$ cat src/rtl/round_reset_ctrl_pkg.sv
// Shared types and constants for the round reset controller.
// Optional build macro used by the top module: BTN_EDGE_EN.
package round_reset_ctrl_pkg;

    typedef enum logic [1:0] {
        IDLE      = 2'd0,
        PULSE     = 2'd1,
        GAME_OVER = 2'd2
    } state_t;

    localparam int DEF_NUM_PLAYERS  = 2;
    localparam int DEF_SCORE_W      = 3;
    localparam int DEF_WIN_SCORE    = 5;
    localparam int DEF_RESET_CYCLES = 4;

    // Index width with a floor of one bit, so a single player still gets a port.
    function automatic int pid_width(input int n);
        return (n <= 1) ? 1 : $clog2(n);
    endfunction

endpackage

$ cat src/rtl/round_reset_ctrl_if.sv
// Player-input / playfield-output bundle of the round reset controller.
interface round_reset_ctrl_if #(
    parameter int NUM_PLAYERS = 2,
    parameter int SCORE_W     = 3,
    parameter int PID_W       = 1
);
    logic [NUM_PLAYERS-1:0]         btn;
    logic [NUM_PLAYERS-1:0]         goal_light;
    logic                           new_game;
    logic                           round_rst;
    logic                           win_valid;
    logic [PID_W-1:0]               win_id;
    logic [NUM_PLAYERS*SCORE_W-1:0] scores;
    logic                           game_over;

    // Input conditioners / game host side
    modport master (
        output btn, goal_light, new_game,
        input  round_rst, win_valid, win_id, scores, game_over
    );

    // Controller side
    modport slave (
        input  btn, goal_light, new_game,
        output round_rst, win_valid, win_id, scores, game_over
    );
endinterface

$ cat src/rtl/round_reset_ctrl_score_counter.sv
// Per-player saturating score counter with synchronous clear.
module round_reset_ctrl_score_counter #(
    parameter int SCORE_W = 3
) (
    input  logic               clk,
    input  logic               reset,
    input  logic               inc,
    input  logic               clr,
    output logic [SCORE_W-1:0] count
);

    function automatic logic [SCORE_W-1:0] sat_inc(input logic [SCORE_W-1:0] v);
        return (&v) ? v : v + 1'b1;
    endfunction

    // Clear wins over increment; count sticks at all-ones.
    always_ff @(posedge clk or negedge reset) begin
        if (!reset)   count <= '0;
        else if (clr) count <= '0;
        else if (inc) count <= sat_inc(count);
    end

endmodule

$ cat src/rtl/round_reset_ctrl.sv
// Round controller: scoring detection, round-reset pulse, scores, game over.
// Optional build macro: BTN_EDGE_EN (score on button rising edge instead of level).
module round_reset_ctrl
    import round_reset_ctrl_pkg::*;
#(
    parameter int NUM_PLAYERS  = DEF_NUM_PLAYERS,
    parameter int SCORE_W      = DEF_SCORE_W,
    parameter int WIN_SCORE    = DEF_WIN_SCORE,
    parameter int RESET_CYCLES = DEF_RESET_CYCLES
) (
    input logic               clk,
    input logic               reset,
    round_reset_ctrl_if.slave bus
);

    localparam int PID_W = pid_width(NUM_PLAYERS);
    localparam int CNT_W = pid_width(RESET_CYCLES);

    state_t                 state;
    logic [CNT_W-1:0]       cnt;
    logic                   round_rst;
    logic                   win_valid;
    logic [PID_W-1:0]       win_id;
    logic                   game_over;
    logic [NUM_PLAYERS-1:0] btn_q;
    logic [NUM_PLAYERS-1:0] hit;
    logic                   any_hit;
    logic [PID_W-1:0]       win_idx;
    logic [SCORE_W-1:0]     cur_score;
    logic                   accept;
    logic                   win_now;

`ifdef BTN_EDGE_EN
    logic [NUM_PLAYERS-1:0] btn_d;

    // Previous button level, for rising-edge detection.
    always_ff @(posedge clk or negedge reset) begin
        if (!reset) btn_d <= '0;
        else        btn_d <= bus.btn;
    end

    assign btn_q = bus.btn & ~btn_d;
`else
    assign btn_q = bus.btn;
`endif

    assign hit = bus.goal_light & btn_q;

    // Lowest-index hitting player wins; other simultaneous hits are dropped.
    always_comb begin
        any_hit = 1'b0;
        win_idx = '0;
        for (int i = NUM_PLAYERS - 1; i >= 0; i--) begin
            if (hit[i]) begin
                any_hit = 1'b1;
                win_idx = PID_W'(i);
            end
        end
    end

    assign cur_score = bus.scores[int'(win_idx) * SCORE_W +: SCORE_W];
    // new_game outranks a coincident hit.
    assign accept    = (state == IDLE) && any_hit && !bus.new_game;
    assign win_now   = (cur_score == SCORE_W'(WIN_SCORE - 1));

    for (genvar g = 0; g < NUM_PLAYERS; g++) begin : g_score
        round_reset_ctrl_score_counter #(.SCORE_W(SCORE_W)) u_cnt (
            .clk   (clk),
            .reset (reset),
            .inc   (accept && (win_idx == PID_W'(g))),
            .clr   (bus.new_game),
            .count (bus.scores[g*SCORE_W +: SCORE_W])
        );
    end

    // Round FSM with registered strobe, pulse and game-over outputs.
    always_ff @(posedge clk or negedge reset) begin
        if (!reset) begin
            state     <= IDLE;
            cnt       <= '0;
            round_rst <= 1'b0;
            win_valid <= 1'b0;
            win_id    <= '0;
            game_over <= 1'b0;
        end else begin
            win_valid <= 1'b0;
            case (state)
                IDLE: begin
                    if (accept) begin
                        win_valid <= 1'b1;
                        win_id    <= win_idx;
                        round_rst <= 1'b1;
                        cnt       <= CNT_W'(RESET_CYCLES - 1);
                        if (win_now) begin
                            state     <= GAME_OVER;
                            game_over <= 1'b1;
                        end else begin
                            state <= PULSE;
                        end
                    end
                end
                PULSE: begin
                    if (cnt == '0) begin
                        round_rst <= 1'b0;
                        state     <= IDLE;
                    end else begin
                        cnt <= cnt - 1'b1;
                    end
                end
                GAME_OVER: begin
                    if (bus.new_game) begin
                        state     <= IDLE;
                        game_over <= 1'b0;
                        round_rst <= 1'b0;
                        cnt       <= '0;
                    end else if (round_rst) begin
                        if (cnt == '0) round_rst <= 1'b0;
                        else           cnt <= cnt - 1'b1;
                    end
                end
                default: state <= IDLE;
            endcase
        end
    end

    assign bus.round_rst = round_rst;
    assign bus.win_valid = win_valid;
    assign bus.win_id    = win_id;
    assign bus.game_over = game_over;

endmodule

$ cat src/flat_wrapper.sv
// flat-port wrapper written by rule: the top's interface ports become plain ports
module round_reset_ctrl_flat import round_reset_ctrl_pkg::*;
#(
    parameter int NUM_PLAYERS  = DEF_NUM_PLAYERS,
    parameter int SCORE_W      = DEF_SCORE_W,
    parameter int WIN_SCORE    = DEF_WIN_SCORE,
    parameter int RESET_CYCLES = DEF_RESET_CYCLES
)
  (clk, reset, bus_btn, bus_goal_light, bus_new_game, bus_round_rst, bus_win_valid, bus_win_id, bus_scores, bus_game_over);
  round_reset_ctrl_if #(.NUM_PLAYERS(NUM_PLAYERS), .SCORE_W(SCORE_W), .PID_W(1)) bus_i ();
  input logic clk;
  input logic reset;
  input wire logic [$bits(bus_i.btn)-1:0] bus_btn;
  input wire logic [$bits(bus_i.goal_light)-1:0] bus_goal_light;
  input wire logic [$bits(bus_i.new_game)-1:0] bus_new_game;
  output wire logic [$bits(bus_i.round_rst)-1:0] bus_round_rst;
  output wire logic [$bits(bus_i.win_valid)-1:0] bus_win_valid;
  output wire logic [$bits(bus_i.win_id)-1:0] bus_win_id;
  output wire logic [$bits(bus_i.scores)-1:0] bus_scores;
  output wire logic [$bits(bus_i.game_over)-1:0] bus_game_over;
  assign bus_i.btn = bus_btn;
  assign bus_i.goal_light = bus_goal_light;
  assign bus_i.new_game = bus_new_game;
  assign bus_round_rst = bus_i.round_rst;
  assign bus_win_valid = bus_i.win_valid;
  assign bus_win_id = bus_i.win_id;
  assign bus_scores = bus_i.scores;
  assign bus_game_over = bus_i.game_over;
  round_reset_ctrl #(.NUM_PLAYERS(NUM_PLAYERS), .SCORE_W(SCORE_W), .WIN_SCORE(WIN_SCORE), .RESET_CYCLES(RESET_CYCLES)) u_core (.clk(clk), .reset(reset), .bus(bus_i));
endmodule
$ cat config.mk
export PLATFORM = ihp-sg13g2
export DESIGN_NAME = round_reset_ctrl_flat
export DESIGN_NICKNAME = d
export VERILOG_FILES = /design/src/rtl/round_reset_ctrl_pkg.sv /design/src/rtl/round_reset_ctrl_if.sv /design/src/rtl/round_reset_ctrl_score_counter.sv /design/src/rtl/round_reset_ctrl.sv /design/src/flat_wrapper.sv
export SDC_FILE = /design/constraint.sdc
export NUM_CORES = 1
export LEC_CHECK = 0
export BUFFER_PORTS_ARGS = -buffer_cell sg13g2_buf_2
export CORE_AREA = 18 18 81 84
export DETAILED_ROUTE_END_ITERATION = 10
export DIE_AREA = 0 0 99 102
export GPL_ROUTABILITY_DRIVEN = 1
export SYNTH_ARGS = -nofsm -noshare
export SYNTH_HDL_FRONTEND = slang
export SYNTH_SLANG_ARGS = --single-unit
$ cat constraint.sdc
create_clock -name clk -period 1.4 [get_ports clk]
set_input_delay 0.28 -clock clk [delete_from_list [all_inputs] [get_ports clk]]
set_output_delay 0.28 -clock clk [all_outputs]
set_load 0.02 [all_outputs]
## Word-level counts from Yosys, hierarchy flattened

Index checks and enable logic that the tools add are counted.

- Multiply operators: 1
- Multiplexer cells: 31
- Add/subtract/negate cells: 3
- Reductions and logical operators: 20
- Bitwise operators: 2
- Equal/unequal tests: 10
- Shift-type cells: 1

Operators by type and width:

| kind | number |
|---|---|
| $shiftx A6 B32 Y3 | 1 |
| $mux W3 | 6 |
| $mux W2 | 8 |
| $reduce_and A3 Y1 | 5 |
| $mux W1 | 13 |
| $pmux W2 S3 | 2 |
| $add A3 B1 Y3 const B | 2 |
| $ne A2 B1 Y1 const B | 3 |
| $ne A2 B2 Y1 const B | 3 |
| $reduce_and A2 Y1 | 3 |
| $reduce_bool A2 Y1 | 3 |
| $logic_and A1 B1 Y1 | 4 |
| $logic_not A2 Y1 | 2 |
| $reduce_and A4 Y1 | 1 |
| $eq A3 B3 Y1 const B | 1 |
| $mul A1 B2 Y3 const B | 1 |
| $ne A3 B2 Y1 const B | 1 |
| $pmux W1 S3 | 1 |
| $reduce_bool A3 Y1 | 1 |
| $and A2 B2 Y2 | 1 |
| $eq A2 B1 Y1 const B | 1 |
| $eq A2 B2 Y1 const B | 1 |
| $pmux W1 S2 | 1 |
| $sub A2 B1 Y2 const B | 1 |
| other kinds (2) | 2 |

- Output and inout port bits: 10
- Word-level logic and storage cells: 76
- Bits in registers: 14
- Input bits: 7

## Depth between registers and ports, before layout

Gate-level depths: netlist (run 1).

- Word-level depth: 9
- Depth in mapped cells: 4
- Mapped depth without buffers: 4

## By module

A second synthesis (run 1) with hierarchy kept.

- Cells, all modules: 77
- Area, all modules: 1297.1 sq um

Modules (own cells, without submodules):

| module | area each (sq um) | times used | cells an instance | sequential area each (sq um) |
|---|---|---|---|---|
| round_reset_ctrl | 783.7 | 1 | 49 | 391.9 |
| round_reset_ctrl_score_counter at u_core.g_score[1].u_cnt | 259.5 | 1 | 14 | 147.0 |
| round_reset_ctrl_score_counter at u_core.g_score[0].u_cnt | 254.0 | 1 | 14 | 147.0 |

## Worst setup path after synthesis (run 1)

OpenSTA, ideal clock, no wires.

- Path type: input-to-reg
- Start point: input port bus_btn[0]
- End point: register u_core.state[0]
- Arrival: 768 ps
- Setup slack: 513 ps
- Required time: 1281 ps
- Stages on the path: 4
- Cell sequence: and2_2 > o21ai_1 > inv_2 > a21o_1

- Cells in the longest elaborated chain, start to end: 8
- Elaborated cells between the ends (all ways): 13

RTL lines:

| element | RTL line | source |
|---|---|---|
| start, declared | flat_wrapper.sv:13 | `input wire logic [$bits(bus_i.btn)-1:0] bus_btn;` |
| $and A2 B2 Y2 (*) | round_reset_ctrl.sv:47 | `assign hit = bus.goal_light & btn_q;` |
| $mux W1 | round_reset_ctrl.sv:54 | `if (hit[i]) begin` |
| $mul A1 B2 Y3 | round_reset_ctrl.sv:61 | `assign cur_score = bus.scores[int'(win_idx) * SCORE_W +: SCORE_W];` |
| $shiftx A6 B32 Y3 | round_reset_ctrl.sv:61 |  |
| $eq A3 B3 Y1 | round_reset_ctrl.sv:64 | `assign win_now = (cur_score == SCORE_W'(WIN_SCORE - 1));` |
| $mux W2 | round_reset_ctrl.sv:94 | `if (win_now) begin` |
| $mux W2 | round_reset_ctrl.sv:89 | `if (accept) begin` |
| $pmux W2 S3 | round_reset_ctrl.sv:87 | `case (state)` |
| end signal, assigned | round_reset_ctrl.sv:95 | `state <= GAME_OVER;` |
| end signal, assigned | round_reset_ctrl.sv:98 | `state <= PULSE;` |
| end signal, assigned | round_reset_ctrl.sv:105 | `state <= IDLE;` |
| end, declared | round_reset_ctrl.sv:19 | `state_t state;` |

Mark *: on every way between the ends. The rest lies on a longest branch, timed or not. The select of a mux whose other input is x is not followed.
A chain may end at the register's enable or synchronous reset.

## Worst setup path in the final report (run 1)

- Start point: register u_core.state[1]
- End point: register u_core.cnt[1]

- Cells in the longest elaborated chain, start to end: 5
- Elaborated cells between the ends (all ways): 10

RTL lines:

| element | RTL line | source |
|---|---|---|
| start signal, assigned | round_reset_ctrl.sv:79 | `state <= IDLE;` |
| start signal, assigned | round_reset_ctrl.sv:95 |  |
| start signal, assigned | round_reset_ctrl.sv:98 |  |
| $logic_not A2 Y1 | round_reset_ctrl.sv:63, round_reset_ctrl.sv:87 |  |
| $logic_and A1 B1 Y1 (2 in series) | round_reset_ctrl.sv:63 | `assign accept = (state == IDLE) && any_hit && !bus.new_game;` |
| $ne A2 B1 Y1 (no line) | n/a |  |
| $reduce_and A3 Y1 (no line) | n/a |  |
| end signal, assigned | round_reset_ctrl.sv:93 | `cnt <= CNT_W'(RESET_CYCLES - 1);` |
| end signal, assigned | round_reset_ctrl.sv:107 | `cnt <= cnt - 1'b1;` |
| end signal, assigned | round_reset_ctrl.sv:118 | `else cnt <= cnt - 1'b1;` |
| end, declared | round_reset_ctrl.sv:20 | `logic [CNT_W-1:0] cnt;` |

Parallel ways exist; a longest one is shown, timed or not.

==> results by stage, run 1 <==
Status:
- The run finished with clean final reports.

Floorplanning:
- Measured along the x axis, the die boundary spans 99 µm.
- The die is 102 µm tall.
- The number of tap cells inserted is 0.
- The initial standard-cell utilization of the core is 0.326.
- The area of the die is 0.0101 mm².
- Row generation in the floorplan step produced 17 rows.
- The core region is approximately 0.004 mm².
- The top-level I/O count is 17.

Synth:
- The number of distinct library cell variants in the gate-level netlist after synthesis is 20.
- The count of synthesis-stage warnings from yosys is 1.
- The synthesized netlist net count is 90.
- The mean area per synthesized cell is around 16 µm².
- The synthesized netlist cell count is 83.
- The synthesized design contains 14 register bits.
- The cell area that synthesis handed to floorplanning was roughly 0.0013 mm².
- The sequential-to-total area share from yosys stat is 0.525.

STA:
- The time the worst path needs with I/O delays and setup is ~1.0 ns.
- The post-route clock period utilization is 0.725.
- The worst path meets setup with approximately 0.39 ns of slack.
- The setup TNS is 0 ns.
- At the pin with the least slew margin, the transition time is ~0.37 ns.
- Static timing analysis puts the maximum clock frequency at slightly below 1 GHz.
- Across the routed clock network, the largest skew measured is between 0.007 and 0.008 ns.
- In this run the tightest slew margin relative to its limit is 0.854.
- The number of max-fanout violations in the final report came to 0.
- The number of failing hold endpoints at the final stage is 0.
- The final count of pins violating max slew is 0.
- Setup violations remaining at the end of the flow were counted as 0.
- Setup repair after global routing left no endpoint under its margin.

GRT:
- The overall routing resource usage is 0.0332.
- Summed over all layers, the global routing overflow is 0.
- The via count of the first global-routing pass is 609.
- The number of antenna violations at the first check in global routing is 0.
- The maximum number of pins on one net before global-route repair is 9.
- The first global-routing pass estimated between 3000 and 4000 µm of wire.

Route:
- The routed design uses just over 900 µm of Metal3 wire.
- The first detailed-routing pass ran for 4 iterations.
- The DRC violations left is 0.
- The number of DRC violations after detailed-routing iteration 0 is 40.
- The number of vias per cell after detailed routing is slightly below 6.
- The average detailed-routed wire length per instance is 21.3 µm.
- The count of vias placed by the detailed router is 612.
- The Metal2 layer wirelength in the final routing is about 1300 µm.
- The post-detailed-route count of antenna-violating nets is 0.
- The total length of routed wires is 2230 µm.
- The total Metal4 wirelength after detailed routing is around 41 µm.

Critical path:
- The critical path data arrival time is ~1.0 ns.
- STA classifies the critical path endpoint as a flip-flop.
- The type of origin of the critical path is a flip-flop.
- Along the worst path, the maximum fanout reaches 7.
- The critical path in this run is classified as flip-flop to flip-flop.
- The worst endpoint required time is approximately 1.4 ns.

Clock network:
- The clock passes through at most 2 buffers.
- The later pin in the worst-skew pair is clocked with a latency of 0.17 ns.
- In this run the number of H-tree levels came out at 1.
- The number of hold buffers added after CTS was 0.
- The clock transition at the registers of the reported paths is ~0.08 ns.
- The clock root buffer is sg13g2_buf_2.
- After clock tree synthesis, the repair step resized 0 gates.
- The number of buffers inserted by post-CTS setup repair is 0.
- Counting the buffers created by CTS gives 3.
- The CTS tree is done.
- The tree built by TritonCTS fans out to 14 sinks.

Finish:
- The post-route core utilization is 0.374.
- The finished cells cover roughly 0.0015 mm².
- The number of antenna diodes in the final layout is 0.
- The share of final-layout standard cells stronger than drive strength 1 is 0.229.
- The area used by multi-input combinational logic is 568 µm².
- The area taken by flip-flops and latches is approximately 690 µm².
- The count of nets after finishing is approximately 110.
- After filler insertion, the fill cell instance count of the layout stands at roughly 260.
- The area growth from synthesis to layout is 14.9%.

Power:
- Across the VDD grid, the largest voltage drop is ~5.0 mV.
- Power spread over the standard cell area amounts to 709 mW/mm².
- For this design the static power due to leakage is 163 nW.
- The total power is roughly 1.1 mW.

Flow run:
- The max-capacitance violation count is 0.

Placed design:
- The final weighted congestion in routability-driven placement is ~0.45.
- In this run the cell area measured after placement is 0.00147 mm².
- The number of buffers added on ports is 16.
- The HPWL after detailed placement is 1750 µm.
- The pre-CTS setup slack is 0.308 ns.

Min path:
- The classification of the worst-slack hold path is flip-flop to flip-flop.
stage by stage:
| step | hold slack [ns] | instances |
|---|---|---|
| floorplan | 0.288 | 83 |
| global placement | 0.293 | 102 |
| detailed placement | 0.287 | 102 |
| CTS | 0.307 | 105 |
| global route | 0.292 | 105 |
| finish | 0.305 | 105 |
logic make-up (layout without fill, tap and decap cells):
group / Yosys count / in the layout / share of synthesized area
mux: 2 / 2 / 0.0278
compound gates: 18 / 18 / 0.135
flops: 14 / 14 / 0.525
buf+inv: 9 / 31 / 0.0403
simple gates: 40 / 40 / 0.272
placed cells by master, fill, tap and decap left out, types with 4 or more instances in the layout:
cell type,synthesis,routed
sg13g2_inv_1,7,7
sg13g2_nor2b_1,4,4
sg13g2_o21ai_1,10,10
sg13g2_nand3_1,4,4
sg13g2_buf_1,1,4
sg13g2_buf_2,0,19
sg13g2_dfrbpq_1,14,14
sg13g2_nor2_1,7,7
sg13g2_nor3_1,6,6
sg13g2_nand2_1,10,10
sg13g2_a21oi_1,5,5
cell usage after synthesis, drive strengths merged:
cell type  count  area, µm²
mux2           2       36.3
nor2           8       61.7
and4           2       30.8
a21oi          5       45.4
o21ai         10       90.7
nand4          3       32.7
a221oi         1       14.5
dfrbpq        14        686
nor2b          4       36.3
nor3           6       54.4
a21o           2       25.4
nand3          4       36.3
buf            1       7.26
inv            8       45.4
and2           2       21.8
nand2         10       72.6
or2            1       9.07
per-layer routing:
metal,share of wire,vias up,track usage
Metal5,0,-,0
Metal4,0.018,0,0
Metal3,0.41,9,0.0509
Metal2,0.57,260,0.0851
Metal1,-,343,-
cell type report:
class	instances	area share
sequential	14	0.457
multi-input combinational	60	0.378
timing repair buffer	20	0.116
inverter	8	0.0302
clock buffer	3	0.0181
flip-flops by register name, indices dropped and copies added, names as in the netlist:
signal                      cells
u_core.bus.game_over            1
u_core.cnt                      2
u_core.bus.win_id               1
u_core.bus.win_valid            1
u_core.state                    2
u_core.bus.round_rst            1
u_core.g_score.u_cnt.count      6
critical path, stage by stage (launching register included):
cell and delay, ns:
sg13g2_dfrbpq_1 0.22, sg13g2_buf_1 0.13, sg13g2_nor3_1 0.10, sg13g2_o21ai_1 0.21, sg13g2_a221oi_1 0.20
final timing paths:
check                                              start                                            to  slack [ns]  depth (start not counted)
setup reg to reg             u_core.state[1]$_DFFE_PN0P_                     u_core.cnt[1]$_DFFE_PN0P_        0.39                          4
max in group asynchronous                          reset                u_core.bus.win_valid$_DFF_PN0_        0.86                          2
setup / recovery             u_core.state[1]$_DFFE_PN0P_                     u_core.cnt[1]$_DFFE_PN0P_        0.39                          4
hold reg to reg            u_core.bus.win_id$_DFFE_PN0P_                 u_core.bus.win_id$_DFFE_PN0P_        0.30                          2
min in group asynchronous                          reset  u_core.g_score[1].u_cnt.count[1]$_DFFE_PN0P_        0.31                          1
hold / removal             u_core.bus.win_id$_DFFE_PN0P_                 u_core.bus.win_id$_DFFE_PN0P_        0.30                          2
where the power goes:
| group | internal (mW) | switching [mW] |
|---|---|---|
| Clock | 0.0432 | 0.0756 |
| Sequential | 0.651 | 0.0588 |
| Combinational | 0.0982 | 0.136 |
Power figures use the tool's default switching activity.
==> run 2: changes to the inputs <==
--- a/config.mk
+++ b/config.mk
@@ -5,6 +5,7 @@
 export SDC_FILE = /design/constraint.sdc
 export NUM_CORES = 1
 export LEC_CHECK = 0
+export ABC_AREA = 1
 export BUFFER_PORTS_ARGS = -buffer_cell sg13g2_buf_2
 export CORE_AREA = 18 18 81 84
 export DETAILED_ROUTE_END_ITERATION = 10
==> constraint.sdc (replaced) <==
create_clock -name clk -period 0.9 [get_ports clk]
set_input_delay 0.18 -clock clk [delete_from_list [all_inputs] [get_ports clk]]
set_output_delay 0.18 -clock clk [all_outputs]
set_load 0.02 [all_outputs]
==> results by stage, run 2 <==
Route:
- The total iterations of the first detailed-routing run is 3 (-1).
- The number of DRC violations after detailed-routing iteration 0 came to 56 (+40%).
- The total Metal4 wirelength after detailed routing is 28 µm (-32%).
- The total length of routed wires is 2420 µm (+8.5%).
- The DRC violations left was 0 (unchanged).
- The uppermost metal layer occupied by signal nets is Metal4.
- The count of vias placed by the detailed router is 675 (+10%).
- The Metal2 layer wirelength in the final routing came to 1310 µm (+2.3%).
- The average detailed-routed wire length per instance came to 18.8 µm (-12%).
- The post-detailed-route count of antenna-violating nets is 0 (unchanged).
- The total Metal3 wirelength after detailed routing is 1080 µm (+19%).
- The number of vias per cell after detailed routing is 5.23 (-10%).

Synth:
- The primary flip-flop cell chosen by synthesis mapping is sg13g2_dfrbpq_1.
- The count of synthesis-stage warnings from yosys is 1 (unchanged).
- The cell type with the highest aggregate area in the netlist is sg13g2_dfrbpq_1.
- The post-synthesis cell area is 0.00140 mm² (+6.8%).
- The synthesized netlist cell count was 102 (+23%).
- The sequential-to-total area share from yosys stat is 0.492 (-0.0335).
- Ranked by total cell area, the synthesized netlist is headed by sg13g2_dfrbpq_1, sg13g2_nand2_1, sg13g2_nor2_1.
- The post-synthesis register bit count is 14 (unchanged).
- The synthesized netlist net count is 109 (+21%).
- The area fraction of the dominant cell type after synthesis is 0.492 (-0.0335).
- The mean area per synthesized cell is 13.7 µm² (-13%).
- The dominant cell by count in the synthesized netlist is sg13g2_nand2_1.
- Counting instances in the post-synthesis netlist gives the leading cell types as sg13g2_nand2_1, sg13g2_inv_1, sg13g2_dfrbpq_1, sg13g2_nor2_1, sg13g2_o21ai_1.
- The number of distinct library cell variants in the gate-level netlist after synthesis is 17 (-15%).

GRT:
- The maximum number of pins on one net before global-route repair was 9 (unchanged).
- The overall routing resource usage was 0.0365 (+0.00334).
- The number of antenna violations at the first check in global routing is 0 (unchanged).
- The first-pass GRT wire length was 4000 µm (+11%).
- The aggregate global routing overflow was 0 (unchanged).
- The via count of the first global-routing pass is 687 (+13%).

Power:
- The maximum vdd drop is 8.61 mV (+71%).
- The fraction of power consumed by combinational cells came to 0.289 (+0.069).
- The total power came to 1.80 mW (+70%).
- The net switching power of the design was 500 µW (+85%).
- The power share of the clock group came to 0.104 (-0.008).
- The internal power component came to 1.30 mW (+65%).
- The switching part of the total power was 0.277 (+0.0225).
- The leakage power total is 152 nW (-6.7%).
- The sequential group share of total power was 0.606 (-0.062).
- The power per unit of standard cell area is 1100 mW/mm² (+55%).

Critical path:
- The critical path data arrival time is 0.93 ns (-0.11 ns).
- The peak fanout along the critical path was 4 (-3).
- The largest stage delay on the critical path is 0.23 ns (about the same).
- Counting stages on the worst path, the most repeated cell is sg13g2_inv_2.
- Traced cell by cell, the critical path runs through inv_2, nor3_2, inv_2, nor2_1, nand2b_2, inv_2, nand2_1, nand2_1.
- In this run the critical register-to-register path is launched from u_core.state[1]$_DFFE_PN0P_.
- The type of origin of the critical path is a flip-flop.
- The critical path is of the flip-flop to flip-flop type.
- Tracing the worst setup path back leads to its startpoint at u_core.state[1]$_DFFE_PN0P_.
- The worst setup path is captured at a flip-flop.
- Among all stages on the critical path, the largest delay is contributed by sg13g2_dfrbpq_2.
- The worst endpoint required time is 0.97 ns (-0.46 ns).

Clock network:
- CTS placed an instance of sg13g2_buf_2 at the clock tree root.
- The clock sink total is 14 (unchanged).
- The number of H-tree levels is 1 (unchanged).
- The deepest clock path buffer count was 2 (unchanged).
- TritonCTS built the clock tree.
- The worst-skew pair later-pin latency is 0.18 ns (about the same).
- The clock transition at the registers of the reported paths was 0.08 ns (about the same).
- The number of buffers created by CTS is 3 (unchanged).

Floorplanning:
- The area of the die is 0.0101 mm² (unchanged).
- The width of the die is 99 µm (unchanged).
- The initial standard-cell utilization of the core is 0.348 (+0.0222).
- The die height came to 102 µm (unchanged).
- The top-level I/O count is 17 (unchanged).
- The number of placement rows is 17 (unchanged).
- The core box area is 0.00401 mm² (unchanged).
- The number of tap cells inserted is 0 (unchanged).

Finish:
- Leaving out fill and tap cells, the most frequent cells in the layout are sg13g2_nand2_1, sg13g2_buf_2, sg13g2_inv_1.
- The register name with the most flops is u_core.g_score.u_cnt.count.
- The post-route core utilization is 0.409 (+0.0348).
- The non-filler instance count after layout is 129 (+23%).
- The count of nets after finishing is 138 (+21%).
- The antenna diode instance count came to 0 (unchanged).
- The area growth from synthesis to layout is 17.6%.
- The library cell used most frequently in the layout, excluding fill and tap cells, is sg13g2_nand2_1.
- The flip-flop count of the largest register, all copies and words added was 6 (unchanged).
- In the final layout, the registers with the most flip-flops are u_core.g_score.u_cnt.count x6, u_core.cnt x2, u_core.state x2.
- The share of final-layout standard cells stronger than drive strength 1 came to 0.279 (+0.0505).

STA:
- Setup repair after global routing could not meet its margin everywhere.
- The maximum clock frequency is 1.17 GHz (+19%).
- The number of failing hold endpoints at the final stage was 0 (unchanged).
- The worst setup skew after layout was 0.00698 ns (-0.000415 ns).
- The time the worst path needs with I/O delays and setup came to 0.856 ns (-0.159 ns).
- The final count of pins violating max slew is 0 (unchanged).
- The number of endpoints failing setup at the final stage is 0 (unchanged).
- The number of max-fanout violations in the final report was 0 (unchanged).
- The relative slew slack is 0.938 (+0.0835).
- The measured slew at the worst slew-check pin is 0.157 ns (-0.209 ns).
- The post-route clock period utilization is 0.951 (+0.226).

Placed design:
- The sum of net half-perimeters after detailed placement came to 1930 µm (+10%).
- The number of buffers added on ports came to 16 (unchanged).
- The final weighted congestion in routability-driven placement is 0.471 (+4.5%).
- The post-placement cell count is 122 (+20%).

Flow run:
- The max-capacitance violation count came to 0 (unchanged).

Status:
- The flow ran to the end, and the final reports show no timing, DRC or antenna violations.

Min path:
- The path class of the tightest hold or removal check is input port to async pin.
run 2: cell types whose count changed in the layout (fill, tap and decap cells not counted), sizes merged, moves of 2 or more:
cell,change
o21ai,-4
nand2,+18
mux2,-2
nor2b,-3
nor2,+7
a21o,-2
buf,+4
nand2b,+4
nand4,-3
inv,+8
and4,-2
run 2: power by group through the flow:
stage	clock network [mW]	registers, mW	logic, mW
detailed placement	0	1.11	0.504
global placement	0	1.11	0.489
finish	0.188	1.09	0.522
floorplan	0	1.13	0.339
CTS	0.192	1.09	0.506
global route	0.219	1.11	0.599
run 2: through the flow:
step                      hold WS, ns  cell area (µm²)  setup slack, ns  setup TNS [ns]
after floorplan                 0.233             1400            0.109               0
after global placement          0.280             1570           0.0395               0
final                           0.234             1640           0.0438               0
after global routing            0.224             1640          -0.0370          -0.163
after detailed placement        0.279             1570           0.0107               0
after CTS                       0.234             1600           0.0221               0
run 2: layer usage:
layer   global-route usage  vias up
Metal1                   -      382
Metal2              0.0865      291
Metal3              0.0617        2
Metal4                   0        0
Metal5                   0        -
run 2: cells by family (layout without fill, tap and decap cells):
logic type | Yosys count | after routing | synth area share
and+or+nand+nor | 61 | 61 | 0.373
buffers and inverters | 16 | 43 | 0.0637
DFF | 14 | 14 | 0.492
AOI/OAI and AO/OA | 11 | 11 | 0.0715
run 2: final timing paths:
path                                                                 to  slack [ns]  cells after the start
min                        u_core.g_score[0].u_cnt.count[2]$_DFFE_PN0P_        0.23                      1
max                                           u_core.cnt[0]$_DFFE_PN0P_        0.04                      8
min reg2reg                               u_core.bus.win_id$_DFFE_PN0P_        0.29                      2
max in group asynchronous                     u_core.cnt[1]$_DFFE_PN0P_        0.45                      2
min in group clk           u_core.g_score[1].u_cnt.count[2]$_DFFE_PN0P_        0.27                      5
max reg2reg                                   u_core.cnt[0]$_DFFE_PN0P_        0.04                      8
run 2: area by class of cell:
cell class              instances  area, µm²
clock buffers                   3       27.2
fillers                       271       2370
inverters                      16       92.5
multi-input cells              72        624
flip-flops and latches         14        691
repair buffers                 24        205
run 2: timing repair:
action / in CTS / in global routing
gates resized for setup: 0 / 6
hold buffers: 0 / 0
endpoints found under the setup margin: 0 / 9
setup buffers: 0 / 4
run 2: critical path, delay by kind of cell, from the launching register on:
| family | cells | cell delay, ns |
|---|---|---|
| flops | 1 | 0.23 |
| buf+inv | 3 | 0.13 |
| simple gates | 5 | 0.37 |
==> run 3: changes to the inputs <==
--- a/config.mk
+++ b/config.mk
@@ -7,10 +7,11 @@
 export LEC_CHECK = 0
 export ABC_AREA = 1
 export BUFFER_PORTS_ARGS = -buffer_cell sg13g2_buf_2
-export CORE_AREA = 18 18 81 84
+export CORE_AREA = 18 18 83 86
 export DETAILED_ROUTE_END_ITERATION = 10
-export DIE_AREA = 0 0 99 102
+export DIE_AREA = 0 0 101 104
 export GPL_ROUTABILITY_DRIVEN = 1
 export SYNTH_ARGS = -nofsm -noshare
 export SYNTH_HDL_FRONTEND = slang
 export SYNTH_SLANG_ARGS = --single-unit
+export TNS_END_PERCENT = 10
==> results by stage, run 3 (same netlist as run 2, synthesis figures left out) <==
Route:
- The total length of routed wires is 2350 µm (-3.0%).
- The number of vias per cell after detailed routing is 5.13 (-2.0%).
- The DRC violations left is 0 (unchanged).
- The count of vias placed by the detailed router is 672 (-0.44%).
- The total iterations of the first detailed-routing run is 4 (+1).
- The post-detailed-route count of antenna-violating nets came to 0 (unchanged).
- The average detailed-routed wire length per instance is 17.9 µm (-4.5%).
- The number of DRC violations after detailed-routing iteration 0 came to 46 (-18%).

Critical path:
- The peak fanout along the critical path is 3 (-1).
- The type of origin of the critical path is a flip-flop.
- The startpoint of the lowest-slack register-to-register path is u_core.state[1]$_DFFE_PN0P_.
- The worst endpoint required time came to 0.97 ns (about the same).
- In this run the critical register-to-register path is captured at u_core.bus.game_over$_DFFE_PN0P_.
- The reg2reg setup slack is 0.05 ns (about the same).
- STA classifies the critical path endpoint as a flip-flop.
- The worst reg2reg path depth is 8 (unchanged).
- The critical path data arrival time is 0.92 ns (about the same).
- The kind of critical path is flip-flop to flip-flop.

Min path:
- In this run the worst hold path is classified as input port to async pin.

Floorplanning:
- The top-level I/O count was 17 (unchanged).
- The initial standard-cell utilization of the core was 0.338 (-0.0104).
- The number of placement rows is 17 (unchanged).
- The width of the die is 101 µm (+2.0%).
- The core box area was 0.00413 mm² (+3.1%).
- The area of the die is 0.0105 mm² (+4.0%).
- The die height is 104 µm (+2.0%).
- The number of tap cells inserted is 0 (unchanged).

Status:
- The flow ran to the end, and the final reports show no timing, DRC or antenna violations.

Finish:
- The antenna diode instance count is 0 (unchanged).
- The largest registers in the layout are u_core.g_score.u_cnt.count x6, u_core.cnt x2, u_core.state x2.
- u_core.g_score.u_cnt.count holds more flip-flops than any other register.
- The finished layout cell area is 0.00167 mm² (+1.8%).
- The count of nets after finishing is 140 (+1.4%).
- The post-route core utilization is 0.404 (-0.00519).
- The non-filler instance count after layout is 131 (+1.6%).
- In the layout the commonest cells are sg13g2_nand2_1, sg13g2_buf_2, sg13g2_nor2_1.
- The share of final-layout standard cells stronger than drive strength 1 was 0.305 (+0.0263).
- The area growth from synthesis to layout is 19.6%.
- The flip-flop count of the largest register, all copies and words added is 6 (unchanged).
- The most common cell after layout, fill and taps aside is sg13g2_nand2_1.

Power:
- The total power was 1.81 mW (+0.34%).
- The maximum vdd drop came to 6.17 mV (-28%).
- The power per unit of standard cell area is 1080 mW/mm² (-1.4%).
- The leakage power total is 156 nW (+2.7%).

Placed design:
- The pre-CTS setup slack is 0.0263 ns (+0.0156 ns).
- The sum of net half-perimeters after detailed placement came to 1910 µm (-0.84%).
- The post-placement cell count is 122 (unchanged).
- The final weighted congestion in routability-driven placement is 0.452 (-4.2%).
- The number of buffers added on ports was 16 (unchanged).
- The placed instance area is 0.00157 mm² (unchanged).

STA:
- The number of endpoints failing setup at the final stage came to 0 (unchanged).
- The setup TNS is 0 ns (unchanged).
- The relative slew slack was 0.944 (+0.00628).
- The worst setup skew after layout is 0.00953 ns (+0.00255 ns).
- The number of max-fanout violations in the final report is 0 (unchanged).
- The setup slack of the critical path after layout is 0.0521 ns (+0.00825 ns).
- The post-route clock period utilization is 0.942 (-0.00916).
- The final count of pins violating max slew is 0 (unchanged).
- The time the worst path needs with I/O delays and setup came to 0.848 ns (-0.00825 ns).
- The worst slack on hold paths is 0.230 ns (-0.00418 ns).
- Setup repair after global routing could not meet its margin everywhere.
- The number of failing hold endpoints at the final stage came to 0 (unchanged).
- The measured slew at the worst slew-check pin was 0.141 ns (-0.0158 ns).
- The maximum clock frequency was 1.18 GHz (+0.97%).

GRT:
- The maximum number of pins on one net before global-route repair is 9 (unchanged).
- The overall routing resource usage is 0.0333 (-0.00322).
- The first-pass GRT wire length is 3880 µm (-2.9%).
- The aggregate global routing overflow is 0 (unchanged).
- The via count of the first global-routing pass was 680 (-1.0%).
- The number of antenna violations at the first check in global routing is 0 (unchanged).

Clock network:
- The worst-skew pair later-pin latency is 0.18 ns (about the same).
- The CTS tree is done.
- The number of buffers added to fix hold violations after cts was 0 (unchanged).
- The number of buffers created by CTS is 3 (unchanged).
- CTS placed an instance of sg13g2_buf_2 at the clock tree root.
- The clock transition at the registers of the reported paths is 0.08 ns (about the same).
- The deepest clock path buffer count was 2 (unchanged).
- The clock sink total is 14 (unchanged).
- The number of H-tree levels is 1 (unchanged).

Flow run:
- The max-capacitance violation count is 0 (unchanged).
## run 3: layer usage
layer	vias to the layer above	share of wire	wire length (µm)	global-route usage
Metal1	385	-	-	-
Metal2	276	0.60	1400	0.0945
Metal3	11	0.39	913	0.0461
Metal4	0	0.016	38	0
Metal5	-	0	0	0
## run 3: worst max-delay path: stages (launching register included)
cell and delay, ns:
sg13g2_dfrbpq_2 0.22, sg13g2_inv_2 0.04, sg13g2_nor3_2 0.14, sg13g2_inv_2 0.05
sg13g2_buf_1 0.08, sg13g2_nand2_1 0.04, sg13g2_nor2_1 0.04, sg13g2_nand2_1 0.06
sg13g2_nand2_1 0.06
## run 3: what timing repair did
action / CTS / global route
gates resized for setup: 0 / 10
setup endpoints to repair: 0 / 11
setup buffers: 0 / 6
## run 3: cell type report
cell class                 instances  area, µm²
fill                             289       2460
sequential                        14        691
multi-input combinational         72        635
timing repair buffer              26        220
inverter                          16       96.2
clock buffer                       3       27.2
## run 3: power by group
part	switching (mW)	internal, mW
registers	0.0774	1.02
logic	0.312	0.216
clock network	0.115	0.0671
total	0.504	1.31
## run 3: how the worst max path moves through the flow
stage / startpoint / to / slack [ns]
6_report: u_core.state[1]$_DFFE_PN0P_ / u_core.bus.game_over$_DFFE_PN0P_ / 0.05
5_1_grt: u_core.state[0]$_DFFE_PN0P_ / u_core.g_score[1].u_cnt.count[2]$_DFFE_PN0P_ / -0.02
4_1_cts: u_core.state[0]$_DFFE_PN0P_ / u_core.g_score[1].u_cnt.count[1]$_DFFE_PN0P_ / 0.003
3_5_place_dp: bus_btn[1] / u_core.g_score[1].u_cnt.count[1]$_DFFE_PN0P_ / 0.03
3_3_place_gp: bus_btn[0] / u_core.cnt[1]$_DFFE_PN0P_ / 0.04
2_1_floorplan: u_core.state[0]$_DFFE_PN0P_ / u_core.cnt[0]$_DFFE_PN0P_ / 0.11
